File: src/rtl/q_transpose_pkg.sv
// q_transpose_pkg: element format constants and the column-major read order for a 3x3 matrix
package q_transpose_pkg;
  localparam int WORDLEN = 16;
  localparam int FRACTION_WIDTH = 12;
  localparam int MATRIX_ELEMENT_NUM = 9;
  localparam logic [8:0][3:0] T_LUT = '{4'd8, 4'd5, 4'd2, 4'd7, 4'd4, 4'd1, 4'd6, 4'd3, 4'd0};
endpackage

File: src/rtl/q_transpose_if.sv
// q_transpose_if: pair-write and transposed-read stream signals between the rotation stage and q_transpose
interface q_transpose_if;
  import q_transpose_pkg::*;
  logic [WORDLEN-1:0] rot_out1_opr1;
  logic [WORDLEN-1:0] rot_out1_opr2;
  logic valid_transpose;
  logic start_transpose;
  logic [WORDLEN-1:0] transpose_out;
  modport master (output rot_out1_opr1, rot_out1_opr2, valid_transpose, start_transpose, input transpose_out);
  modport slave (input rot_out1_opr1, rot_out1_opr2, valid_transpose, start_transpose, output transpose_out);
endinterface

File: src/rtl/q_transpose_mem.sv
// q_transpose_mem: 9-entry register file with a pair write port, write-pointer wrap and one async read port
module q_transpose_mem
  import q_transpose_pkg::*;
(
  input  logic clk,
  input  logic rst,
  input  logic we,
  input  logic [3:0] waddr,
  input  logic [WORDLEN-1:0] wd1,
  input  logic [WORDLEN-1:0] wd2,
  output logic [3:0] waddr_nxt,
  input  logic [3:0] raddr,
  output logic [WORDLEN-1:0] rdata
);
  logic [WORDLEN-1:0] mem [MATRIX_ELEMENT_NUM];
  logic [4:0] sum;
  // next pointer skips two slots, restarting at 0 once it runs past the last entry
  always_comb begin
    sum = {1'b0, waddr} + 5'd2;
    waddr_nxt = (sum >= 5'd9) ? 4'd0 : sum[3:0];
  end
  // pair write; the second element is dropped when the first lands in the last slot
  always_ff @(posedge clk) begin
    if (rst) begin
      for (int i = 0; i < MATRIX_ELEMENT_NUM; i++) mem[i] <= '0;
    end else if (we) begin
      mem[waddr] <= wd1;
      if (waddr < 4'd8) mem[waddr + 4'd1] <= wd2;
    end
  end
  assign rdata = mem[raddr];
endmodule

File: src/rtl/q_transpose.sv
// q_transpose: buffers Q row-major and streams Q^T column-major, one registered element per start cycle
module q_transpose
  import q_transpose_pkg::*;
(
  input logic CLK,
  input logic RST_n,
  q_transpose_if.slave bus
);
  logic [3:0] wptr;
  logic [3:0] wptr_nxt;
  logic [3:0] rcnt;
  logic [WORDLEN-1:0] rdata;
  q_transpose_mem u_mem (
    .clk(CLK),
    .rst(RST_n),
    .we(bus.valid_transpose),
    .waddr(wptr),
    .wd1(bus.rot_out1_opr1),
    .wd2(bus.rot_out1_opr2),
    .waddr_nxt(wptr_nxt),
    .raddr(T_LUT[rcnt]),
    .rdata(rdata)
  );
  // pointer/counter update and registered output; reads see pre-write contents
  always_ff @(posedge CLK) begin
    if (RST_n) begin
      wptr <= '0;
      rcnt <= '0;
      bus.transpose_out <= '0;
    end else begin
      if (bus.valid_transpose) wptr <= wptr_nxt;
      rcnt <= bus.start_transpose ? ((rcnt == 4'd8) ? 4'd0 : rcnt + 4'd1) : 4'd0;
      bus.transpose_out <= bus.start_transpose ? rdata : '0;
    end
  end
endmodule

File: src/flat_wrapper.sv
// flat-port wrapper written by rule: the top's interface ports become plain ports
module q_transpose_flat import q_transpose_pkg::*;
  (CLK, RST_n, bus_rot_out1_opr1, bus_rot_out1_opr2, bus_valid_transpose, bus_start_transpose, bus_transpose_out);
  q_transpose_if bus_i ();
  input logic CLK;
  input logic RST_n;
  input wire logic [$bits(bus_i.rot_out1_opr1)-1:0] bus_rot_out1_opr1;
  input wire logic [$bits(bus_i.rot_out1_opr2)-1:0] bus_rot_out1_opr2;
  input wire logic [$bits(bus_i.valid_transpose)-1:0] bus_valid_transpose;
  input wire logic [$bits(bus_i.start_transpose)-1:0] bus_start_transpose;
  output wire logic [$bits(bus_i.transpose_out)-1:0] bus_transpose_out;
  assign bus_i.rot_out1_opr1 = bus_rot_out1_opr1;
  assign bus_i.rot_out1_opr2 = bus_rot_out1_opr2;
  assign bus_i.valid_transpose = bus_valid_transpose;
  assign bus_i.start_transpose = bus_start_transpose;
  assign bus_transpose_out = bus_i.transpose_out;
  q_transpose u_core (.CLK(CLK), .RST_n(RST_n), .bus(bus_i));
endmodule
File: config.mk
export PLATFORM = ihp-sg13g2
export DESIGN_NAME = q_transpose_flat
export DESIGN_NICKNAME = d
export VERILOG_FILES = /design/src/rtl/q_transpose_pkg.sv /design/src/rtl/q_transpose_if.sv /design/src/rtl/q_transpose_mem.sv /design/src/rtl/q_transpose.sv /design/src/flat_wrapper.sv
export SDC_FILE = /design/constraint.sdc
export NUM_CORES = 1
export LEC_CHECK = 0
export ABC_AREA = 1
export BUFFER_PORTS_ARGS = -buffer_cell sg13g2_buf_4
export CAP_MARGIN = 20
export CORE_UTILIZATION = 30
export DETAILED_ROUTE_END_ITERATION = 16
export GPL_ROUTABILITY_DRIVEN = 0
export SKIP_CTS_REPAIR_TIMING = 1
export SYNTH_ARGS = -nofsm -noshare
export SYNTH_HDL_FRONTEND = slang
export SYNTH_HIERARCHICAL = 1
export SYNTH_SLANG_ARGS = --single-unit
File: constraint.sdc
create_clock -name CLK -period 1.1 [get_ports CLK]
set_input_delay 0.055 -clock CLK [delete_from_list [all_inputs] [get_ports CLK]]
set_output_delay 0.055 -clock CLK [all_outputs]
set_load 0.03 [all_outputs]
==> results by group, run 1 <==
Floorplanning
  – Number of tap instances: 0
  – Die Outline Area: 115900 um2
  – Core footprint: 92170 um2
  – Vert. Die Dim: 340.5 um
  – Top Ports: 52
  – Die Wd: 340.5 um
  – Number of cell rows: 80
  – Initial Util: 0.3038

Synthesis
  – Dominant cell type by area after synthesis: dfrbpq_1
  – Number of synthesized register bits: 284
  – Sequential-to-total area share from yosys stat: 0.4969
  – Simple-Gate Fraction of Synth Area: 0.3091
  – Top flip-flop cell by instance count after synthesis: dfrbpq_1
  – Number of instances in the synthesized netlist: 1977
  – Mux cell area share after synthesis: 0
  – Number of distinct library cells after synthesis: 28
  – Xor and xnor area share after synthesis: 0.0005184
  – Commonest cells in the synthesized netlist: nand2_1 (471), nand3_1 (289), dfrbpq_1 (284)
  – Avg Inst Size Synth: 14.16 um2
  – Yosys warning total: 5
  – Area fraction of the dominant cell type after synthesis: 0.4969
  – Largest cells by area after synthesis: dfrbpq_1 (50%), nand2_1 (12%), nand3_1 (9.4%), o21ai_1 (4.4%), nor2_1 (3.9%)
  – Combinational family with the most area after synthesis: simple AND/OR/NAND/NOR gates
  – Synth Cell Area: 28000 um2
  – Post-synthesis compound-gate area fraction: 0.09461
  – Leading cell type by number of instances after synthesis: nand2_1

Place
  – Worst setup timing slack at the placement stage: -226.6 ps
  – Detailed placer's ending HPWL: 53390 um
  – Post-detailed-placement cell area: 33250 um2
  – Number of I/O port buffers: 51

Clock network
  – Number of sinks on the clock net: 284
  – CTS tree: built
  – Clk root buf: buf_16
  – Number of levels the H-tree was split into: 3
  – CTS Buf Count: 45
  – Clock-pin slew on the worst setup and hold paths: 30 ps
  – Clock insertion delay at the later pin of the skew report: 270 ps
  – Maximum count of clock buffers along a single path: 3

Setup path
  – Crit path largest cell delay: 210 ps
  – Critical setup path kind: reg -> reg
  – Kind of start point of the critical path: register
  – Sequence of cells on the critical path: buf_8 -> nand2_2 -> nand2_2 -> buf_8 -> nand2_2 -> nor2_2 -> buf_8 -> inv_8 -> buf_16 -> nor2_2 -> nor2_2 -> nand2_1
  – R2r worst-path depth: 12
  – Number of gates on the worst path with buffers counted: 12
  – Kind of end point of the critical path: register
  – Crit-path leading delay family: simple AND/OR/NAND/NOR gates
  – End of the worst register-to-register path: u_core/u_mem/mem[5][7]
  – Buffering stage count on the worst path with inverters included: 5
  – Max FO, Critical Path: 8
  – Required time worst endpoint: 1250 ps
  – Worst-path cell with the longest stage delay: dfrbpq_2
  – Worst-case register-to-register setup slack: -150 ps
  – Reg2Reg Launch Point: u_core/wptr[0]
  – Critical path arrival: 1400 ps

Final layout
  – Fraction of layout instances using a drive strength above 1: 0.1998
  – Final net count: 2610
  – Core utilization of the finished layout: 0.4265
  – Number of diodes: 0
  – Layout overhead on the synthesized area: 40.40%
  – Non-Filler Cell Area, Final: 39310 um2

Global route
  – Gr usage total: 0.07428
  – Leftover overflow at the end of global routing: 0
  – Metal2 Use GR: 0.1794
  – Global-route wire length before repair: 101400 um
  – Vias in the first global route: 14.34k
  – Antenna violations before repair: 0
  – Most congested layer reported by global routing: Metal2
  – Maximum number of pins on one net before global-route repair: 9
  – Metal4 Use GR: 0.0005828
  – Routing usage on Metal3: 0.1223

Routing
  – Routed WL per cell: 27.13 um
  – Residual DRC: 0
  – Iter 0 DRT Violations: 873
  – Number of search-and-repair iterations in the first detailed-routing pass: 5
  – Final Routed Wirelength: 69910 um
  – Average vias per placed instance: 5.674
  – Number of nets with antenna violations after detailed routing: 0
  – Vias post-DR: 14.62k

Min path
  – Number of cells on the worst hold path: 3
  – Worst hold endpoint: u_core/u_mem/mem[4][0]
  – Hold/Removal Path Class: in -> reg
  – Hold path start: bus_rot_out1_opr1[0]

STA
  – Number of failing hold endpoints at the final stage: 0
  – Clk_skew: 8.876 ps
  – Final number of setup-violating endpoints: 234
  – Setup repair after global routing missed its margin: yes
  – Pins over their fanout limit: 0
  – Fmax achieved: 798.2 MHz
  – Share of the clock period used by the worst path after layout: 1.139
  – Shortest clock period the worst path allows after layout: 1253 ps
  – Setup Total Neg Slack: -15800 ps
  – Fin. max-slew vios: 0
  – Slew at the pin closest to its max-slew limit: 244.5 ps
  – Post-route worst setup slack: -152.9 ps
  – Headroom to the max-slew limit: 0.9025

Power and ir drop
  – Highest ir drop seen on vdd: 14.32 mV
  – Power Density: 703.3 nW/um2
  – Leak pwr: 3632 nW
  – Final Power: 27.65 mW

Outcome
  – Failing checks: negative setup slack
  – Outcome: finished, violations left

Flow run
  – Max_cap viols: 0
[registers in the layout, summed over array words and instances, names as in the netlist, named ones only]
signal / flops
u_core/bus.transpose_out: 16
u_core/rcnt: 4
u_core/wptr: 4
u_core/u_mem/mem: 256
[placed cells by master (no fill, tap or decap)]
cell,Yosys,routed
o21ai_1,137,137
nor2_2,10,44
inv_2,5,5
buf_2,39,42
a21oi_2,1,18
inv_16,0,1
buf_8,23,128
inv_1,161,156
nand3b_1,5,5
nor3_2,2,9
nand3_1,289,289
and2_1,1,1
nand2_2,10,64
xnor2_1,1,1
buf_1,90,104
dfrbpq_2,0,6
nor2b_2,1,9
nor2b_1,19,11
tiehi,2,284
nor2_1,151,117
nand2_1,471,417
a21oi_1,96,79
nand4_1,2,2
nand2b_1,89,89
buf_4,16,76
inv_4,2,7
nor3_1,20,13
dlygate4sd3_1,0,31
a22oi_1,48,48
buf_16,0,104
inv_8,2,2
dfrbpq_1,284,278
[worst max path at each step]
stage,start,end,slack [ps]
floorplan,u_core/wptr[2],u_core/u_mem/mem[4][10],3
global placement,register,u_core/bus.transpose_out[7],-110
detailed placement,u_core/wptr[1],u_core/u_mem/mem[1][0],-230
CTS,u_core/wptr[1],u_core/u_mem/mem[1][2],-240
global route,u_core/wptr[0],u_core/u_mem/mem[5][12],-220
finish,u_core/wptr[0],u_core/u_mem/mem[5][7],-150
[metrics by stage]
step | hold WS, ps | cells
after floorplan | 126.0 | 2259
after global placement | 272.9 | 2453
after detailed placement | 274.6 | 2455
after CTS | -53.17 | 2505
after global routing | 8.830 | 2577
final | 35.97 | 2577
[worst min-delay path: cells and delay by family]
| kind | cells | cell delay (ps) |
|---|---|---|
| AO/OA/AOI/OAI | 1 | 80 |
| buffers and inverters | 1 | 90 |
| AND/OR/NAND/NOR | 1 | 50 |
[cells by family after synthesis]
| logic type | Yosys count |
|---|---|
| compound gates | 282 |
| simple gates | 1070 |
| buf+inv | 338 |
| flops | 284 |
| other cells | 2 |
| xor+xnor | 1 |
[where the power goes]
part | internal (mW) | total [mW] | switching (mW)
sequential | 14.9 | 15.1 | 0.225
combinational | 1.24 | 2.68 | 1.44
clock | 6.49 | 9.83 | 3.34
total | 22.6 | 27.6 | 5.00
[cell type report]
type	count	area [um2]
timing repair buffer	436	8259
clock buffer	49	2223
clock inverter	1	10.89
sequential	284	13920
tie	284	2061
inverter	170	1022
multi-input combinational	1353	11810
fill	5511	52860
[layer usage]
metal   routed length [um]  vias up
Metal1                   -     7498
Metal2               36570     6715
Metal3               30600      406
Metal4                2740        2
Metal5                   2        -
Power figures use the tool's default switching activity.
==> run 2, diff against run 1 <==
- SYNTH_HIERARCHICAL: 1 -> unset
==> run 2 against run 1 <==
The run now ends clean; via count decreased by 32%; global-route usage decreased by 0.98 points; largest cell class unchanged; wire length decreased by 33%; non-clock buffer count decreased by 204; critical path depth decreased by 2; power decreased by 22%; area after synthesis decreased by 22%; clock-buffer cell count decreased by 7.
==> results by group, run 2 <==
Outcome
  – Outcome: completed

Setup path
  – Critical path arrival: 1260 ps
  – Kind of end point of the critical path: register
  – Kind of start point of the critical path: register
  – Required time worst endpoint: 1270 ps
  – Critical setup path kind: reg -> reg
  – Worst-case register-to-register setup slack: 5 ps
  – Origin of the worst setup path: u_core.u_mem.raddr[2]
  – Reg2Reg Launch Point: u_core.u_mem.raddr[2]
  – Max FO, Critical Path: 8

Final layout
  – Fraction of layout instances using a drive strength above 1: 0.1658
  – Largest registers: u_core.u_mem.mem: 224 flops, u_core.bus.transpose_out: 16 flops
  – Highest-count cells in the layout ignoring fill and taps: nand2_1 (444), tiehi (251), dfrbpq_1 (249), o21ai_1 (199), inv_1 (129)
  – FF+latch area: 12300 um2
  – Multi-input logic area: 7909 um2
  – Count of placed standard cells in the final layout, fillers left out: 1858
  – Commonest non-fill, non-tap cell in the layout: nand2_1
  – Register ranked first by flip-flop count: u_core.u_mem.mem
  – Non-Filler Cell Area, Final: 27920 um2
  – Layout overhead on the synthesized area: 27.21%
  – Number of diodes: 0
  – Max reg flops: 224
  – Final net count: 1895
  – Number of fillers in the final layout: 4548

Routing
  – Number of nets with antenna violations after detailed routing: 0
  – Residual DRC: 0
  – Vias post-DR: 9884
  – Routed WL per cell: 25.18 um
  – Average vias per placed instance: 5.320
  – Iter 0 DRT Violations: 493
  – Final Routed Wirelength: 46790 um
  – Number of search-and-repair iterations in the first detailed-routing pass: 4

Clock network
  – Maximum count of clock buffers along a single path: 3
  – CTS tree: built
  – CTS Buf Count: 41
  – Number of levels the H-tree was split into: 3
  – Clock-pin slew on the worst setup and hold paths: 20 ps
  – Clk root buf: buf_8
  – Clock insertion delay at the later pin of the skew report: 300 ps
  – Number of sinks on the clock net: 251

Global route
  – Maximum number of pins on one net before global-route repair: 9
  – Antenna violations before repair: 0
  – Global-route wire length before repair: 70330 um
  – Gr usage total: 0.06453
  – Leftover overflow at the end of global routing: 0
  – Vias in the first global route: 10.15k

STA
  – Share of the clock period used by the worst path after layout: 0.9956
  – Final number of setup-violating endpoints: 0
  – Fin. max-slew vios: 0
  – Headroom to the max-slew limit: 0.8745
  – Shortest clock period the worst path allows after layout: 1095 ps
  – Fmax achieved: 913.1 MHz
  – Setup repair after global routing missed its margin: yes
  – Hold Worst Slack: 11.78 ps
  – Number of failing hold endpoints at the final stage: 0
  – Setup Total Neg Slack: 0 ps
  – Pins over their fanout limit: 0
  – Post-route worst setup slack: 4.859 ps
  – Clk_skew: 9.102 ps
  – Slew at the pin closest to its max-slew limit: 314.7 ps

Floorplanning
  – Vert. Die Dim: 305.5 um
  – Core footprint: 72400 um2
  – Top Ports: 52
  – Number of tap instances: 0
  – Initial Util: 0.3032
  – Die Outline Area: 93330 um2
  – Die Wd: 305.5 um
  – Number of cell rows: 71

Place
  – Worst setup timing slack at the placement stage: -67.42 ps
  – Detailed placer's ending HPWL: 35810 um
  – Number of I/O port buffers: 51
  – Post-detailed-placement cell area: 25360 um2
  – Total instance count after detailed placement: 1800

Synthesis
  – Dominant cell type by area after synthesis: dfrbpq_1
  – Top flip-flop cell by instance count after synthesis: dfrbpq_1
  – Synth Cell Area: 21950 um2
  – Leading cell type by number of instances after synthesis: nand2_1
  – Commonest cells in the synthesized netlist: nand2_1 (480), dfrbpq_1 (251), o21ai_1 (199)
  – Number of synthesized register bits: 251
  – Area fraction of the dominant cell type after synthesis: 0.5602
  – Yosys warning total: 3
  – Sequential-to-total area share from yosys stat: 0.5602
  – Largest cells by area after synthesis: dfrbpq_1 (56%), nand2_1 (16%), o21ai_1 (8.2%), nand3_1 (3.4%), inv_1 (3.2%)
  – Avg Inst Size Synth: 15.19 um2
  – Number of distinct library cells after synthesis: 27
  – Number of instances in the synthesized netlist: 1445

Min path
  – Hold/Removal Path Class: in -> reg
  – Hold path start: bus_rot_out1_opr2[14]

Power and ir drop
  – Highest ir drop seen on vdd: 25.32 mV
  – Power Density: 777.0 nW/um2
  – Leak pwr: 2940 nW

Flow run
  – Max_cap viols: 0
-- run 2: cell count changes in the layout (fill, tap and decap cells not counted), sizes merged, moves of 24 or more --
cell,delta
tiehi,-33
dfrbpq,-33
dlygate4sd3,-24
a21oi,-70
inv,-35
a22oi,-48
nand3,-207
nand2b,-47
o21ai,+62
nor2,-82
buf,-187
-- run 2: final timing paths --
kind	endpoint	depth (start not counted)
max	u_core.bus.transpose_out[13]	10
min	u_core.u_mem.mem[7][14]	3
max reg2reg	u_core.bus.transpose_out[13]	10
min reg2reg	u_core.u_mem.mem[9][4]	0
-- run 2: cell type report --
type,instances,area share
clock buffer,42,0.06121
inverter,136,0.02749
multi-input combinational,946,0.2832
sequential,251,0.4405
tie,251,0.06524
timing repair buffer,232,0.1224
-- run 2: stage by stage --
stage          total power [mW]    util
5_1_grt                   22.25  0.3857
4_1_cts                   21.64  0.3739
2_1_floorplan             13.52       -
6_report                  21.70  0.3857
3_5_place_dp              14.02  0.3503
3_3_place_gp              14.00  0.3503
-- run 2: cell families after synthesis --
kind of cell / synth area share
AND/OR/NAND/NOR: 0.2543
flip-flops: 0.5602
other: 0.0003306
buffers and inverters: 0.08927
XOR/XNOR: 0.0006613
AO/OA/AOI/OAI: 0.09531
-- run 2: power by group --
| part | total (mW) | internal (mW) | switching [mW] |
|---|---|---|---|
| combinational | 1.29 | 0.520 | 0.767 |
| sequential | 12.8 | 12.7 | 0.0907 |
| clock | 7.64 | 4.95 | 2.69 |
| total | 21.7 | 18.1 | 3.55 |
-- run 2: critical path, stage by stage, from the launching register on --
cell and delay (ps):
dfrbpq_2 270, inv_8 80, buf_2 100, buf_8 80, nand2b_1 40, nand3_1 110
nand2_1 60, nand2_1 70, nand2_2 70, nor2_2 40, nor2b_1 50
-- run 2: routing by layer --
metal / up-vias / GRT usage / wire length, um
Metal2: 4416 / 0.1612 / 25510
Metal4: 6 / 0 / 1169
Metal1: 5283 / - / -
Metal3: 179 / 0.1026 / 20050
Metal5: - / 0 / 60
